**src/rtl/float_compare_pipe_if.sv**
```systemverilog
// Operand/result stream bundle for the FP compare/select pipe; widths follow the
// same EXP_W/MAN_W split as the unit it connects to.
interface float_compare_pipe_if #(
    parameter int EXP_W = 8,
    parameter int MAN_W = 23
);
    localparam int W = 1 + EXP_W + MAN_W;

    logic [W-1:0] a;
    logic [W-1:0] b;
    logic [2:0]   op;
    logic         in_valid;
    logic         in_ready;
    logic         out_valid;
    logic         out_ready;
    logic         flag;
    logic [W-1:0] value;
    logic         unordered;

    modport master (
        output a, b, op, in_valid, out_ready,
        input  in_ready, out_valid, flag, value, unordered
    );

    modport slave (
        input  a, b, op, in_valid, out_ready,
        output in_ready, out_valid, flag, value, unordered
    );
endinterface

```
**src/rtl/float_compare_pipe.sv**
```systemverilog
// Pipelined FP compare (EQ/LT/LE/GT/GE) and MIN/MAX select; 2-cycle latency, 1 op/cycle.
// Valid/ready both sides; a stall freezes both stages while a stage-1 bubble still fills.
module float_compare_pipe #(
    parameter int EXP_W = 8,
    parameter int MAN_W = 23
) (
    input  logic                 clk,
    input  logic                 reset,
    float_compare_pipe_if.slave  io
);
    localparam int W = 1 + EXP_W + MAN_W;

    localparam logic [2:0] OP_EQ  = 3'd0;
    localparam logic [2:0] OP_LT  = 3'd1;
    localparam logic [2:0] OP_LE  = 3'd2;
    localparam logic [2:0] OP_GT  = 3'd3;
    localparam logic [2:0] OP_GE  = 3'd4;
    localparam logic [2:0] OP_MIN = 3'd5;
    localparam logic [2:0] OP_MAX = 3'd6;

    localparam logic [W-1:0] QNAN = {1'b0, {EXP_W{1'b1}}, 1'b1, {(MAN_W-1){1'b0}}};

    typedef struct packed {
        logic [2:0]   op;
        logic [W-1:0] a;
        logic [W-1:0] b;
        logic         a_nan;
        logic         b_nan;
        logic         both_zero;
        logic         mag_lt;
        logic         mag_eq;
    } s1_t;

    s1_t          s1_d;
    s1_t          s1_q;
    logic         s1_valid;
    logic         s2_valid;
    logic         flag_q;
    logic [W-1:0] value_q;
    logic         unord_q;

    logic         adv1;
    logic         adv2;
    logic         in_ready;

    logic [EXP_W-1:0] a_exp;
    logic [EXP_W-1:0] b_exp;
    logic [MAN_W-1:0] a_man;
    logic [MAN_W-1:0] b_man;
    logic [W-2:0]     a_mag;
    logic [W-2:0]     b_mag;

    assign adv2     = ~s2_valid | io.out_ready;
    assign adv1     = ~s1_valid | adv2;
    assign in_ready = adv1 & ~reset;

    assign io.in_ready  = in_ready;
    assign io.out_valid = s2_valid;
    assign io.flag      = flag_q;
    assign io.value     = value_q;
    assign io.unordered = unord_q;

    assign a_exp = io.a[W-2 -: EXP_W];
    assign b_exp = io.b[W-2 -: EXP_W];
    assign a_man = io.a[MAN_W-1:0];
    assign b_man = io.b[MAN_W-1:0];
    // {exp, man} orders every non-NaN magnitude, subnormals and infinity included.
    assign a_mag = io.a[W-2:0];
    assign b_mag = io.b[W-2:0];

    always_comb begin
        s1_d           = '0;
        s1_d.op        = io.op;
        s1_d.a         = io.a;
        s1_d.b         = io.b;
        s1_d.a_nan     = (&a_exp) & (|a_man);
        s1_d.b_nan     = (&b_exp) & (|b_man);
        s1_d.both_zero = (a_mag == '0) & (b_mag == '0);
        s1_d.mag_lt    = a_mag < b_mag;
        s1_d.mag_eq    = a_mag == b_mag;
    end

    logic         sa;
    logic         sb;
    logic         unord_d;
    logic         eq;
    logic         lt;
    logic         min_a;
    logic         max_a;
    logic [W-1:0] min_v;
    logic [W-1:0] max_v;
    logic         flag_d;
    logic [W-1:0] value_d;

    always_comb begin
        sa      = s1_q.a[W-1];
        sb      = s1_q.b[W-1];
        unord_d = s1_q.a_nan | s1_q.b_nan;
        eq      = s1_q.both_zero | ((sa == sb) & s1_q.mag_eq);
        lt      = 1'b0;
        if (s1_q.both_zero) begin
            lt = 1'b0;
        end else if (sa != sb) begin
            lt = sa;
        end else if (!sa) begin
            lt = s1_q.mag_lt;
        end else begin
            lt = ~s1_q.mag_lt & ~s1_q.mag_eq;
        end

        // Opposite-signed zeros compare equal but MIN/MAX must still pick by sign.
        if (s1_q.both_zero && (sa != sb)) begin
            min_a = sa;
            max_a = sb;
        end else begin
            min_a = lt | eq;
            max_a = ~lt;
        end

        if (s1_q.a_nan && s1_q.b_nan) begin
            min_v = QNAN;
            max_v = QNAN;
        end else if (s1_q.a_nan) begin
            min_v = s1_q.b;
            max_v = s1_q.b;
        end else if (s1_q.b_nan) begin
            min_v = s1_q.a;
            max_v = s1_q.a;
        end else begin
            min_v = min_a ? s1_q.a : s1_q.b;
            max_v = max_a ? s1_q.a : s1_q.b;
        end

        flag_d  = 1'b0;
        value_d = '0;
        case (s1_q.op)
            OP_EQ:   flag_d = ~unord_d & eq;
            OP_LT:   flag_d = ~unord_d & lt;
            OP_LE:   flag_d = ~unord_d & (lt | eq);
            OP_GT:   flag_d = ~unord_d & ~lt & ~eq;
            OP_GE:   flag_d = ~unord_d & ~lt;
            OP_MIN:  value_d = min_v;
            OP_MAX:  value_d = max_v;
            default: begin
                flag_d  = 1'b0;
                value_d = '0;
            end
        endcase
    end

    always_ff @(posedge clk) begin
        if (reset) begin
            s1_valid <= 1'b0;
            s2_valid <= 1'b0;
            flag_q   <= 1'b0;
            value_q  <= '0;
            unord_q  <= 1'b0;
        end else begin
            if (adv1) begin
                s1_valid <= io.in_valid;
            end
            if (adv2) begin
                s2_valid <= s1_valid;
            end
            if (adv2 && s1_valid) begin
                flag_q  <= flag_d;
                value_q <= value_d;
                unord_q <= unord_d;
            end
        end
    end

    // Stage-1 payload needs no reset: it is only consumed under s1_valid.
    always_ff @(posedge clk) begin
        if (io.in_valid && in_ready) begin
            s1_q <= s1_d;
        end
    end
endmodule

```
**src/flat_wrapper.sv**
```systemverilog
// flat-port wrapper written by rule: the top's interface ports become plain ports
module float_compare_pipe_flat 
#(
    parameter int EXP_W = 8,
    parameter int MAN_W = 23
)
  (clk, reset, io_a, io_b, io_op, io_in_valid, io_out_ready, io_in_ready, io_out_valid, io_flag, io_value, io_unordered);
  float_compare_pipe_if #(.EXP_W(EXP_W), .MAN_W(MAN_W)) io_i ();
  input  logic clk;
  input  logic reset;
  input wire logic [$bits(io_i.a)-1:0] io_a;
  input wire logic [$bits(io_i.b)-1:0] io_b;
  input wire logic [$bits(io_i.op)-1:0] io_op;
  input wire logic [$bits(io_i.in_valid)-1:0] io_in_valid;
  input wire logic [$bits(io_i.out_ready)-1:0] io_out_ready;
  output wire logic [$bits(io_i.in_ready)-1:0] io_in_ready;
  output wire logic [$bits(io_i.out_valid)-1:0] io_out_valid;
  output wire logic [$bits(io_i.flag)-1:0] io_flag;
  output wire logic [$bits(io_i.value)-1:0] io_value;
  output wire logic [$bits(io_i.unordered)-1:0] io_unordered;
  assign io_i.a = io_a;
  assign io_i.b = io_b;
  assign io_i.op = io_op;
  assign io_i.in_valid = io_in_valid;
  assign io_i.out_ready = io_out_ready;
  assign io_in_ready = io_i.in_ready;
  assign io_out_valid = io_i.out_valid;
  assign io_flag = io_i.flag;
  assign io_value = io_i.value;
  assign io_unordered = io_i.unordered;
  float_compare_pipe #(.EXP_W(EXP_W), .MAN_W(MAN_W)) u_core (.clk(clk), .reset(reset), .io(io_i));
endmodule
```
**config.mk**
```make
export PLATFORM = ihp-sg13g2
export DESIGN_NAME = float_compare_pipe_flat
export DESIGN_NICKNAME = d
export VERILOG_FILES = /design/src/rtl/float_compare_pipe_if.sv /design/src/rtl/float_compare_pipe.sv /design/src/flat_wrapper.sv
export SDC_FILE = /design/constraint.sdc
export NUM_CORES = 1
export LEC_CHECK = 0
export BUFFER_PORTS_ARGS = -buffer_cell sg13g2_buf_2
export CAP_MARGIN = 20
export CORE_MARGIN = 25
export CORE_UTILIZATION = 56
export DETAILED_ROUTE_END_ITERATION = 7
export MAX_ROUTING_LAYER = Metal4
export PLACE_DENSITY = 0.83
export RECOVER_POWER = 25
export SYNTH_ARGS = -nofsm -noshare
export SYNTH_HDL_FRONTEND = slang
export SYNTH_SLANG_ARGS = --single-unit
```
**constraint.sdc**
```tcl
create_clock -name clk -period 1.55 [get_ports clk]
set_input_delay 0.155 -clock clk [delete_from_list [all_inputs] [get_ports clk]]
set_output_delay 0.155 -clock clk [all_outputs]
set_load 0.01 [all_outputs]
```
**ihp-sg13g2_excerpts/config.mk**
```make
# Excerpt of ihp-sg13g2/config.mk
# A value set with ?= is a default, which the design's own settings replace.
export DONT_USE_CELLS += \
sg13g2_lgcp_1 \
sg13g2_sighold \
sg13g2_slgcp_1 \
sg13g2_dfrbp_2
export IO_PLACER_V ?= Metal2
export IO_PLACER_H ?= Metal3
export MIN_ROUTING_LAYER    ?= Metal2
export MAX_ROUTING_LAYER    ?= Metal5
```
**ihp-sg13g2_excerpts/tech.lef**
```lef
# Excerpt of ihp-sg13g2/lef/sg13g2_tech.lef
LAYER Metal1
  TYPE ROUTING ;
  DIRECTION HORIZONTAL ;
  PITCH 0.42 ;
  WIDTH 0.16 ;
END Metal1
LAYER Metal2
  TYPE ROUTING ;
  DIRECTION VERTICAL ;
  PITCH 0.48 ;
  WIDTH 0.20 ;
END Metal2
LAYER Metal3
  TYPE ROUTING ;
  DIRECTION HORIZONTAL ;
  PITCH 0.42 ;
  WIDTH 0.20 ;
END Metal3
LAYER Metal4
  TYPE ROUTING ;
  DIRECTION VERTICAL ;
  PITCH 0.48 ;
  WIDTH 0.20 ;
END Metal4
LAYER Metal5
  TYPE ROUTING ;
  DIRECTION HORIZONTAL ;
  PITCH 0.42 ;
  WIDTH 0.20 ;
END Metal5
# Excerpt of ihp-sg13g2/lef/sg13g2_stdcell.lef
SITE CoreSite
  CLASS CORE ;
  SIZE 0.48 BY 3.78 ;
END CoreSite
```
**ihp-sg13g2_excerpts/setRC.tcl**
```tcl
# Excerpt of ihp-sg13g2/setRC.tcl
# kohm/um and pF/um, for estimates until the routed wires are extracted.
set_layer_rc -layer Metal2 -resistance 2.53519E-03 -capacitance 1.69121E-04
set_layer_rc -layer Metal3 -resistance 1.54329E-03 -capacitance 1.82832E-04
set_layer_rc -layer Metal4 -resistance 6.31424E-04 -capacitance 1.66454E-04
set_layer_rc -layer Metal5 -resistance 6.84051E-04 -capacitance 8.57431E-05
set_wire_rc -signal -resistance 2.07259E-03 -capacitance 1.73072E-04
set_wire_rc -clock -resistance 2.48603E-03 -capacitance 1.44812E-04
```
**ihp-sg13g2_excerpts/cells.lib**
```liberty
/* An excerpt, not the whole library; the values are those that the flow read. Cells: for some kinds
   of gate, the type with the most instances after synthesis of run 1. Some cells of the worst setup
   path after layout of run 1 are included. Some of that path's arcs have their delay table, in
   full. The other tables are samples, cut to their first index points. Everything else is left out.
   */
/* ihp-sg13g2/lib/sg13g2_stdcell_typ_1p20V_25C.lib */
library (sg13g2_stdcell_typ_1p20V_25C) {
  delay_model : table_lookup;
  capacitive_load_unit (1,pf);
  leakage_power_unit : "1pW";
  time_unit : "1ns";
  voltage_unit : "1V";
  nom_temperature : 25;
  nom_voltage : 1.2;
  operating_conditions (sg13g2_stdcell_typ_1p20V_25C) {
    process : 1;
    temperature : 25;
    voltage : 1.2;
  }
  power_lut_template (POWER_7x7ds1) {
    variable_1 : input_transition_time;
    variable_2 : total_output_net_capacitance;
  }
  lu_table_template (TIMING_DELAY_7x7ds1) {
    variable_1 : input_net_transition;
    variable_2 : total_output_net_capacitance;
  }
  power_lut_template (passive_POWER_7x1ds1) {
    variable_1 : input_transition_time;
  }
  cell (sg13g2_a21oi_2) {
    area : 14.5152;
    pin (Y) {
      direction : "output";
      function : "!((A1*A2)+B1)";
      timing () {
        related_pin : "A2";
        timing_sense : negative_unate;
        timing_type : combinational;
        cell_fall (TIMING_DELAY_7x7ds1) {
          index_1 ("0.0186, 0.0966, 0.174, 0.3294, 0.6408, 1.263, 2.5074");
          index_2 ("0.001, 0.0468, 0.078, 0.1296, 0.216, 0.36, 0.6");
          values ( \
            "0.0407251, 0.137925, 0.202065, 0.307787, 0.48467, 0.778815, 1.269", \
            "0.0687005, 0.175312, 0.239961, 0.345859, 0.522582, 0.817359, 1.30722", \
            "0.0866366, 0.20758, 0.274904, 0.381935, 0.558917, 0.853367, 1.34405", \
            "0.11129, 0.26087, 0.336004, 0.449969, 0.630277, 0.925324, 1.41572", \
            "0.144108, 0.344108, 0.436008, 0.566609, 0.763178, 1.06845, 1.56157", \
            "0.187736, 0.467709, 0.587161, 0.751876, 0.984449, 1.32542, 1.84446", \
            "0.247789, 0.635837, 0.80511, 1.02643, 1.32488, 1.7403, 2.3329" \
          );
        }
      }
    }
    pin (A1) {
      direction : "input";
      capacitance : 0.00581304;
    }
    pin (A2) {
      direction : "input";
      capacitance : 0.00608028;
    }
    pin (B1) {
      direction : "input";
      capacitance : 0.00564011;
    }
  }
  cell (sg13g2_and2_1) {
    area : 9.072;
    pin (X) {
      direction : "output";
      function : "(A*B)";
      timing () {
        related_pin : "B";
        timing_sense : positive_unate;
        timing_type : combinational;
        cell_fall (TIMING_DELAY_7x7ds1) {
          index_1 ("0.0186, 0.0966, 0.174, 0.3294, 0.6408, 1.263, 2.5074");
          index_2 ("0.001, 0.0234, 0.039, 0.0648, 0.108, 0.18, 0.3");
          values ( \
            "0.0614448, 0.117965, 0.153018, 0.210706, 0.306659, 0.466508, 0.732921", \
            "0.0973659, 0.155017, 0.190214, 0.247848, 0.344, 0.503835, 0.770086", \
            "0.120862, 0.179861, 0.215178, 0.272913, 0.36892, 0.528953, 0.795142", \
            "0.154212, 0.216689, 0.252002, 0.309939, 0.406068, 0.566132, 0.832455", \
            "0.199945, 0.269128, 0.304506, 0.362277, 0.458214, 0.618285, 0.88465", \
            "0.256306, 0.336777, 0.373573, 0.431159, 0.526749, 0.68673, 0.952606", \
            "0.325908, 0.424188, 0.463893, 0.524454, 0.62005, 0.77953, 1.04597" \
          );
        }
      }
    }
    pin (A) {
      direction : "input";
      capacitance : 0.00254256;
    }
    pin (B) {
      direction : "input";
      capacitance : 0.00253612;
    }
  }
  cell (sg13g2_dfrbpq_1) {
    area : 48.9888;
    cell_leakage_power : 510.516;
    pin (Q) {
      direction : "output";
      function : "IQ";
    }
    pin (CLK) {
      direction : "input";
      capacitance : 0.00276968;
      internal_power () {
        rise_power (passive_POWER_7x1ds1) {
          index_1 ("0.0186, 0.0966, 0.174");
          values ( \
            "0.0110468, 0.0106605, 0.0106869" \
          );
        }
      }
    }
    pin (D) {
      direction : "input";
      capacitance : 0.00141962;
    }
    pin (RESET_B) {
      direction : "input";
      capacitance : 0.00508666;
    }
    ff (IQ,IQN) {
      clear : "RESET_B'";
      clocked_on : "CLK";
      next_state : "D";
    }
  }
  cell (sg13g2_mux2_1) {
    area : 18.144;
    cell_leakage_power : 246.339;
    pin (X) {
      direction : "output";
      function : "(!S*A0)+(S*A1)";
      internal_power () {
        related_pin : "S";
        rise_power (POWER_7x7ds1) {
          index_1 ("0.0186, 0.0966, 0.174");
          index_2 ("0.001, 0.0234, 0.039");
          values ( \
            "0.00907677, 0.00945737, 0.00948487", \
            "0.00898543, 0.00934673, 0.00940513", \
            "0.00895423, 0.00924473, 0.00930633" \
          );
        }
      }
    }
    pin (A0) {
      direction : "input";
      capacitance : 0.00278055;
    }
    pin (A1) {
      direction : "input";
      capacitance : 0.00288461;
    }
    pin (S) {
      direction : "input";
      capacitance : 0.00505031;
    }
  }
  cell (sg13g2_o21ai_1) {
    area : 9.072;
    cell_leakage_power : 126.64;
    pin (Y) {
      direction : "output";
      function : "!((A1+A2)*B1)";
      timing () {
        related_pin : "A2";
        timing_sense : negative_unate;
        timing_type : combinational;
        cell_rise (TIMING_DELAY_7x7ds1) {
          index_1 ("0.0186, 0.0966, 0.174, 0.3294, 0.6408, 1.263, 2.5074");
          index_2 ("0.001, 0.0234, 0.039, 0.0648, 0.108, 0.18, 0.3");
          values ( \
            "0.0584838, 0.216364, 0.323736, 0.501108, 0.797254, 1.29094, 2.11355", \
            "0.0878974, 0.251992, 0.359716, 0.537206, 0.834034, 1.32767, 2.1505", \
            "0.108542, 0.286795, 0.394957, 0.572486, 0.869307, 1.3633, 2.186", \
            "0.138326, 0.351492, 0.466028, 0.646014, 0.942668, 1.43697, 2.25916", \
            "0.182284, 0.454787, 0.590403, 0.787454, 1.09313, 1.58775, 2.4096", \
            "0.246029, 0.602823, 0.773941, 1.01491, 1.36082, 1.8818, 2.7062", \
            "0.341258, 0.812032, 1.03885, 1.34698, 1.78162, 2.39048, 3.28783" \
          );
        }
      }
    }
    pin (A1) {
      direction : "input";
      capacitance : 0.00337155;
    }
    pin (A2) {
      direction : "input";
      capacitance : 0.0033406;
    }
    pin (B1) {
      direction : "input";
      capacitance : 0.00320963;
    }
  }
}
```
* The excerpt's cells in the synthesized netlist of run 1
Instances and area:
- dfrbpq_1 | count 108, total area 5290.8 um2
- o21ai_1 | count 65, total area 589.7 um2
- mux2_1 | count 53, total area 961.6 um2
- a21oi_2 | count 5, total area 72.6 um2
- and2_1 | count 3, total area 27.2 um2
- other types (29) | count 313, total area 3078.1 um2
- all cells | count 547, total area 10020.0 um2

* Worst setup path after layout of run 1, arc by arc
Extracted parasitics: loads include the wires, and delays are computed at the effective capacitance, not at the whole load.
Launch: path type reg2reg, launch clock arrival 0.3367 ns
Arc by arc:
- dfrbpq_1 | timing arc CLK -> Q, transitions rise -> fall, input wire delay 0.0000 ns, input slew 0.0364 ns, load 0.0360 pF, arc delay 0.2453 ns
- and2_1 | timing arc B -> X, transitions fall -> fall, input wire delay 0.0006 ns, input slew 0.1157 ns, load 0.0057 pF, arc delay 0.1154 ns
- o21ai_1 | timing arc A2 -> Y, transitions fall -> rise, input wire delay 0.0001 ns, input slew 0.0304 ns, load 0.0073 pF, arc delay 0.1073 ns
- a21oi_2 | timing arc A1 -> Y, transitions rise -> fall, input wire delay 0.0000 ns, input slew 0.1052 ns, load 0.0067 pF, arc delay 0.0797 ns
- o21ai_1 | timing arc A2 -> Y, transitions fall -> rise, input wire delay 0.0000 ns, input slew 0.0528 ns, load 0.0150 pF, arc delay 0.1714 ns
- a21oi_2 | timing arc A2 -> Y, transitions rise -> fall, input wire delay 0.0001 ns, input slew 0.1789 ns, load 0.0366 pF, arc delay 0.1818 ns
- buf_2 | timing arc A -> X, transitions fall -> fall, input wire delay 0.0006 ns, input slew 0.1422 ns, load 0.0462 pF, arc delay 0.1738 ns
- a22oi_1 | timing arc A2 -> Y, transitions fall -> rise, input wire delay 0.0008 ns, input slew 0.0835 ns, load 0.0062 pF, arc delay 0.1177 ns
- o21ai_1 | timing arc B1 -> Y, transitions rise -> fall, input wire delay 0.0001 ns, input slew 0.1109 ns, load 0.0068 pF, arc delay 0.0839 ns
End of the path: arrival time 1.6156 ns, data required time 1.7631 ns, path slack 0.1475 ns

==> metrics.yaml, run 1 <==
drt:
  wl_metal2_microns: 11480
  topRoutingLayerUsed: "Metal4"
  drc: 0
  vias_per_cell: 5.912
  metal3WireLength_microns: 9256
  dr.pass1.iters: 5
  drt_iter0_markers: 280
  postRouteAntennaNets: 0
  wire_per_inst_microns: 27.05
  vias: 4718
  metal4_length_microns: 854
  wl_microns: 21590
setup_path:
  crit_family: "compound AO/OA/AOI/OAI gates"
  crit_arrival_ns: 1.62
  crit_path_start: "u_core.s1_q[36]"
  worstPathRequired_ns: 1.76
  timing.rr.end: "u_core.io.value[15]"
  cp_slowest_cell: "dfrbpq_1"
  max_stage_delay_ns: 0.25
  reg2reg_depth: 8
  reg2reg_setup_slack_ns: 0.15
  cpMostUsedCell: "o21ai_1"
  crit_path_start_kind: "flop"
  crit_type: "flop to flop"
  path_cells: "and2_1, o21ai_1, a21oi_2, o21ai_1, a21oi_2, buf_2, a22oi_1, o21ai_1"
  cp_num_buf_inv: 1
  critPathCaptureType: "flop"
  crit_path_max_fanout: 8
  r2r_start: "u_core.s1_q[36]"
timing:
  maxSlewHeadroom_pct: 89.46
  finalCritPeriodShare_pct: 90.48
  max_freq_mhz: 713.0
  tns_ns: 0
  finalHoldViolCount: 0
  setup_viol: 0
  worstMarginPinSlew_ns: 0.2643
  clock_skew_ns: 0.005317
  drv_fanout: 1
  maxSlewViolCount: 0
  rsz0062_at_grt: "false"
  hold_ws_ns: 0.03248
  layout_min_cycle_time_ns: 1.402
finish:
  drive_gt1_share_pct: 13.28
  area_growth_syn_to_layout_pct: 20.97
  nets: 867
  antenna_cells: 0
  layout_common_cells: "dfrbpq_1 (108), tiehi (108), buf_2 (77), o21ai_1 (65), buf_1 (64)"
  instances_no_fill: 798
global_route:
  grt_pass1_wl_microns: 32750
  track_usage_pct: 11.89
  grt_pass1_vias: 4759
  grt_max_degree: 17
  grt_overflow: 0
  antenna_found_initial: 0
status:
  status: "finished, violations left"
  violations: "fanout limit"
clock_network:
  cts_tree: "done"
  cts_sinks: 108
  numCtsBuffers: 17
  cts.clk_slew.worst_paths_ns: 0.04
  cts_buffer_depth: 2
  cts_root_buffer: "buf_4"
  clk_latency_ns: 0.34
  ctsResizeCount: 0
  h-tree-depth: 4
synthesis:
  synth_cell_type_count: 34
  synth_mux_area_share_pct: 9.796
  yosysSeqAreaShare_pct: 52.80
  synth_comb_area_leader: "simple AND/OR/NAND/NOR gates"
  avgSynthCellArea_sq_um: 18.32
  yosys.area_share.simple_pct: 14.69
  synth_warnings: 1
  synth_ff_type: "dfrbpq_1"
  syn_inst: 547
  synth-compound-area-share_pct: 14.26
  synth.cell_area_sq_um: 10020
  synth_xor_xnor_area_share_pct: 1.593
  ys_ff_latch: 108
floorplanning:
  start_util_pct: 56.97
  die_x_microns: 183.8
  taps: 0
  design.portCount: 107
  die_h_microns: 183.8
  core_region_area_sq_um: 17590
  rows: 35
  dieArea_sq_um: 33770
placement:
  dp_hpwl_microns: 17760
  place_congestion: 0.7104
  port_buffers: 106
  placed_cells: 770
worst_hold_path:
  min_from: "io_b[8]"
  min_path_cells: 3
  worstHoldEndpoint: "u_core.s1_q[13]"
  holdCritPathClass: "input port to flop"
flow_run:
  cap_viol_max_count: 0
pwr:
  power_leakage_nw: 408.8
  powerDensity_nw_per_um2: 528.5
  peakVddDrop_mv: 6.602
==> sequential cells by signal (all words and copies together), names as in the netlist <==
name / flops
u_core.s1_valid: 1
u_core.io.value: 32
u_core.io.unordered: 1
u_core.io.flag: 1
u_core.io.out_valid: 1
u_core.s1_q: 72
==> layout make-up <==
type | instances | area [sq um]
sequential | 108 | 5291
fill | 856 | 5469
clock inverter | 4 | 21.77
clock buffer | 17 | 391.9
multi-input combinational | 362 | 4042
tie | 108 | 783.8
inverter | 49 | 266.7
timing repair buffer | 150 | 1325
==> cell usage after synthesis, types with 11 or more instances <==
cell / count / area share [%]
a221oi_1: 13 / 1.9
dfrbpq_1: 108 / 53
nand2_1: 27 / 2.0
a21oi_1: 28 / 2.5
o21ai_1: 65 / 5.9
nor4_1: 20 / 2.2
nand2b_1: 25 / 2.3
inv_1: 49 / 2.7
nor2_1: 16 / 1.2
nor2b_1: 21 / 1.9
nand4_1: 11 / 1.2
mux2_1: 53 / 9.6
a22oi_1: 24 / 2.6
==> what timing repair did <==
action | CTS | global route
hold buffers | 4 | 3
setup buffers | 0 | 0
endpoints found under the hold margin | 5 | 3
==> tightest hold or removal path, stage by stage <==
cell and delay (ns):
buf_2 0.07, inv_1 0.05, o21ai_1 0.06
==> metrics by stage <==
step | util [%] | power [mW] | worst slack, ns | area [sq um]
2_1_floorplan | - | 4.730 | 0.3826 | 10800
3_3_place_gp | 66.26 | 4.934 | 0.2294 | 11660
3_5_place_dp | 66.26 | 4.976 | 0.1578 | 11660
4_1_cts | 68.98 | 6.429 | 0.1449 | 12130
5_1_grt | 68.91 | 6.619 | 0.04753 | 12120
6_report | 68.91 | 6.406 | 0.1475 | 12120
==> cells by family after synthesis <==
kind of cell,Yosys count
AOI/OAI and AO/OA,140
xor gates and xnor gates,11
buffers and inverters,76
DFF,108
muxes,54
other,1
and+or+nand+nor,157
==> how the worst max path moves through the flow <==
stage,to,cells after the start
final,u_core.io.value[15],8
after CTS,u_core.io.value[15],8
after global routing,u_core.io.value[15],8
after global placement,u_core.s1_q[1],8
after detailed placement,u_core.io.value[15],8
after floorplan,u_core.io.value[31],10
==> report_power, final <==
group          internal (mW)  switching (mW)  total [mW]
combinational          0.339           0.369       0.708
sequential              4.12           0.125        4.24
clock                  0.787           0.668        1.46
total                   5.24            1.16        6.41
==> routing by layer <==
metal	vias up	global-route usage, %
Metal3	158	12.89
Metal2	2142	22.16
Metal5	-	-
Metal1	2418	-
Metal4	0	0.3200
(Power assumes the default switching activity.)
==> run 2, diff against run 1 <==
- CAP_MARGIN: 20 -> 10
- CORE_UTILIZATION: 56 -> 55
- CTS_BUF_LIST: default -> sg13g2_buf_4 sg13g2_buf_8
- PLACE_DENSITY: 0.83 -> 0.81
==> run 2 against run 1 <==
Against the previous run:
- the run still ends with fanout limit unresolved
- non-clock buffer count fell by 1
- total power fell by 0.33%
- first-iteration DRC count grew 50%
- die area increased by 1.3%
- cell count shrank 0.13%
- register-to-register slack about the same
- via count decreased by 0.13%
- hold slack got worse by 0.0043 ns
- wire length down 0.80%
- worst setup slack hardly changed
- largest cell class unchanged
==> metrics.yaml, run 2 (same netlist as run 1, synthesis figures left out) <==
timing:
  setup_slack_ns: 0.1480  # was 0.1475 ns
  maxSlewViolCount: 0  # unchanged
  layout_min_cycle_time_ns: 1.402  # about the same
  maxSlewHeadroom_pct: 86.26  # was 89.46%
  max_freq_mhz: 713.3  # was 713.0 MHz
  setup_viol: 0  # unchanged
  clock_skew_ns: 0.008931  # was 0.005317 ns
  rsz0062_at_grt: "false"  # unchanged
  drv_fanout: 1  # unchanged
  worstMarginPinSlew_ns: 0.3445  # was 0.2643 ns
  tns_ns: 0  # unchanged
  finalHoldViolCount: 0  # unchanged
  finalCritPeriodShare_pct: 90.45  # was 90.48%
pwr:
  peakVddDrop_mv: 16.79  # was 6.602 mV
  power_leakage_nw: 419.9  # was 408.8 nW
  totalPowerFinal_mw: 6.385  # was 6.406 mW
  powerDensity_nw_per_um2: 528.0  # was 528.5 nW/um^2
finish:
  area_growth_syn_to_layout_pct: 20.68  # was 20.97%
  largest_reg_flops: 72  # unchanged
  antenna_cells: 0  # unchanged
  largest_register: "u_core.s1_q"  # unchanged
  layout_common_cells: "dfrbpq_1 (108), tiehi (108), buf_2 (75), buf_1 (66), o21ai_1 (65)"  # was dfrbpq_1 (108), tiehi (108), buf_2 (77), o21ai_1 (65), buf_1 (64)
  fin_area_sq_um: 12090  # was 12120 sq um
  instances_no_fill: 797  # was 798
  nets: 866  # was 867
  drive_gt1_share_pct: 13.05  # was 13.28%
placement:
  place_area_sq_um: 11620  # was 11660 sq um
  dp_hpwl_microns: 17690  # was 17760 microns
  place_ws_ns: 0.1132  # was 0.1578 ns
  port_buffers: 106  # unchanged
  place_congestion: 0.7034  # was 0.7104
  placed_cells: 769  # was 770
drt:
  vias: 4712  # was 4718
  vias_per_cell: 5.912  # about the same
  drc: 0  # unchanged
  postRouteAntennaNets: 0  # unchanged
  drt_iter0_markers: 421  # was 280
  wl_metal2_microns: 11310  # was 11480 microns
  metal3WireLength_microns: 9105  # was 9256 microns
  wl_microns: 21420  # was 21590 microns
  topRoutingLayerUsed: "Metal4"  # unchanged
  metal4_length_microns: 1001  # was 854 microns
  wire_per_inst_microns: 26.87  # was 27.05 microns
  dr.pass1.iters: 5  # unchanged
global_route:
  grt_max_degree: 17  # unchanged
  grt_pass1_wl_microns: 33190  # was 32750 microns
  grt_overflow: 0  # unchanged
  grt_pass1_vias: 4880  # was 4759
  antenna_found_initial: 0  # unchanged
  track_usage_pct: 11.77  # was 11.89%
clock_network:
  cts_buffer_depth: 2  # unchanged
  clk_latency_ns: 0.34  # about the same
  cts_root_buffer: "buf_4"  # unchanged
  numCtsBuffers: 17  # unchanged
  cts_sinks: 108  # unchanged
  h-tree-depth: 4  # unchanged
  cts_tree: "done"  # unchanged
  cts.clk_slew.worst_paths_ns: 0.04  # about the same
setup_path:
  max_stage_delay_ns: 0.22  # was 0.25 ns
  crit_type: "flop to flop"  # unchanged
  cpMostUsedCell: "o21ai_1"  # unchanged
  critPathCaptureType: "flop"  # unchanged
  crit_path_max_fanout: 8  # unchanged
  crit_path_start_kind: "flop"  # unchanged
  crit_arrival_ns: 1.60  # was 1.62 ns
  worstPathRequired_ns: 1.75  # was 1.76 ns
  path_cells: "nor2_1, nand3b_1, a21oi_1, o21ai_1, a21oi_2, buf_8, buf_1, a22oi_1, o21ai_1"  # was and2_1, o21ai_1, a21oi_2, o21ai_1, a21oi_2, buf_2, a22oi_1, o21ai_1
  cp_slowest_cell: "dfrbpq_1"  # unchanged
floorplanning:
  core_region_area_sq_um: 17780  # was 17590 sq um
  die_x_microns: 185.0  # was 183.8 microns
  die_h_microns: 185.0  # was 183.8 microns
  taps: 0  # unchanged
  design.portCount: 107  # unchanged
  rows: 35  # unchanged
  start_util_pct: 56.36  # was 56.97%
  dieArea_sq_um: 34220  # was 33770 sq um
status:
  violations: "fanout limit"  # unchanged
  status: "finished, violations left"  # unchanged
flow_run:
  cap_viol_max_count: 0  # unchanged
worst_hold_path:
  holdCritPathClass: "input port to flop"  # unchanged
run 2: repair_timing:
action,in CTS,in global routing
hold buffers,2,4
setup buffers,0,1
setup endpoints to repair,0,12
hold endpoints to repair,1,4
gates resized for setup,0,0
run 2: layer usage:
metal   vias up  GRT usage [%]
Metal1     2415              -
Metal2     2116          21.62
Metal3      181          13.00
Metal4        0         0.3434
Metal5        -              -
run 2: power breakdown:
part / total [mW] / internal (mW) / switching [mW]
sequential: 4.24 / 4.12 / 0.126
combinational: 0.703 / 0.334 / 0.368
clock: 1.44 / 0.786 / 0.652
run 2: metrics by stage:
| stage | utilization, % | hold WS [ns] |
|---|---|---|
| after global routing | 68.01 | 0.00008585 |
| after CTS | 67.88 | 0.005068 |
| after detailed placement | 65.37 | 0.2788 |
| after floorplan | - | 0.2583 |
| final | 68.01 | 0.02822 |
| after global placement | 65.37 | 0.2741 |
run 2: final cells by class:
type                            instances  area, sq um
Clock inverter                          4        21.77
Timing Repair Buffer                  149         1295
Inverter                               49        266.7
Clock buffer                           17        391.9
Fill cell                             878         5688
Tie cell                              108        783.8
Sequential cell                       108         5291
Multi-Input combinational cell        362         4042
run 2: path summary, 6_finish.rpt:
kind	from	to	slack (ns)	depth (start not counted)
hold / removal	io_a[31]	u_core.s1_q[68]	0.03	2
setup / recovery	u_core.s1_q[2]	u_core.io.value[16]	0.15	9
setup reg to reg	u_core.s1_q[2]	u_core.io.value[16]	0.15	9
hold reg to reg	u_core.s1_q[46]	u_core.s1_q[46]	0.28	2
run 2: critical path, delay by kind of cell, from the launching register on:
family,cells,cell delay [ns]
flip-flops,1,0.22
AO/OA/AOI/OAI,5,0.56
buffers and inverters,2,0.26
AND/OR/NAND/NOR,2,0.22
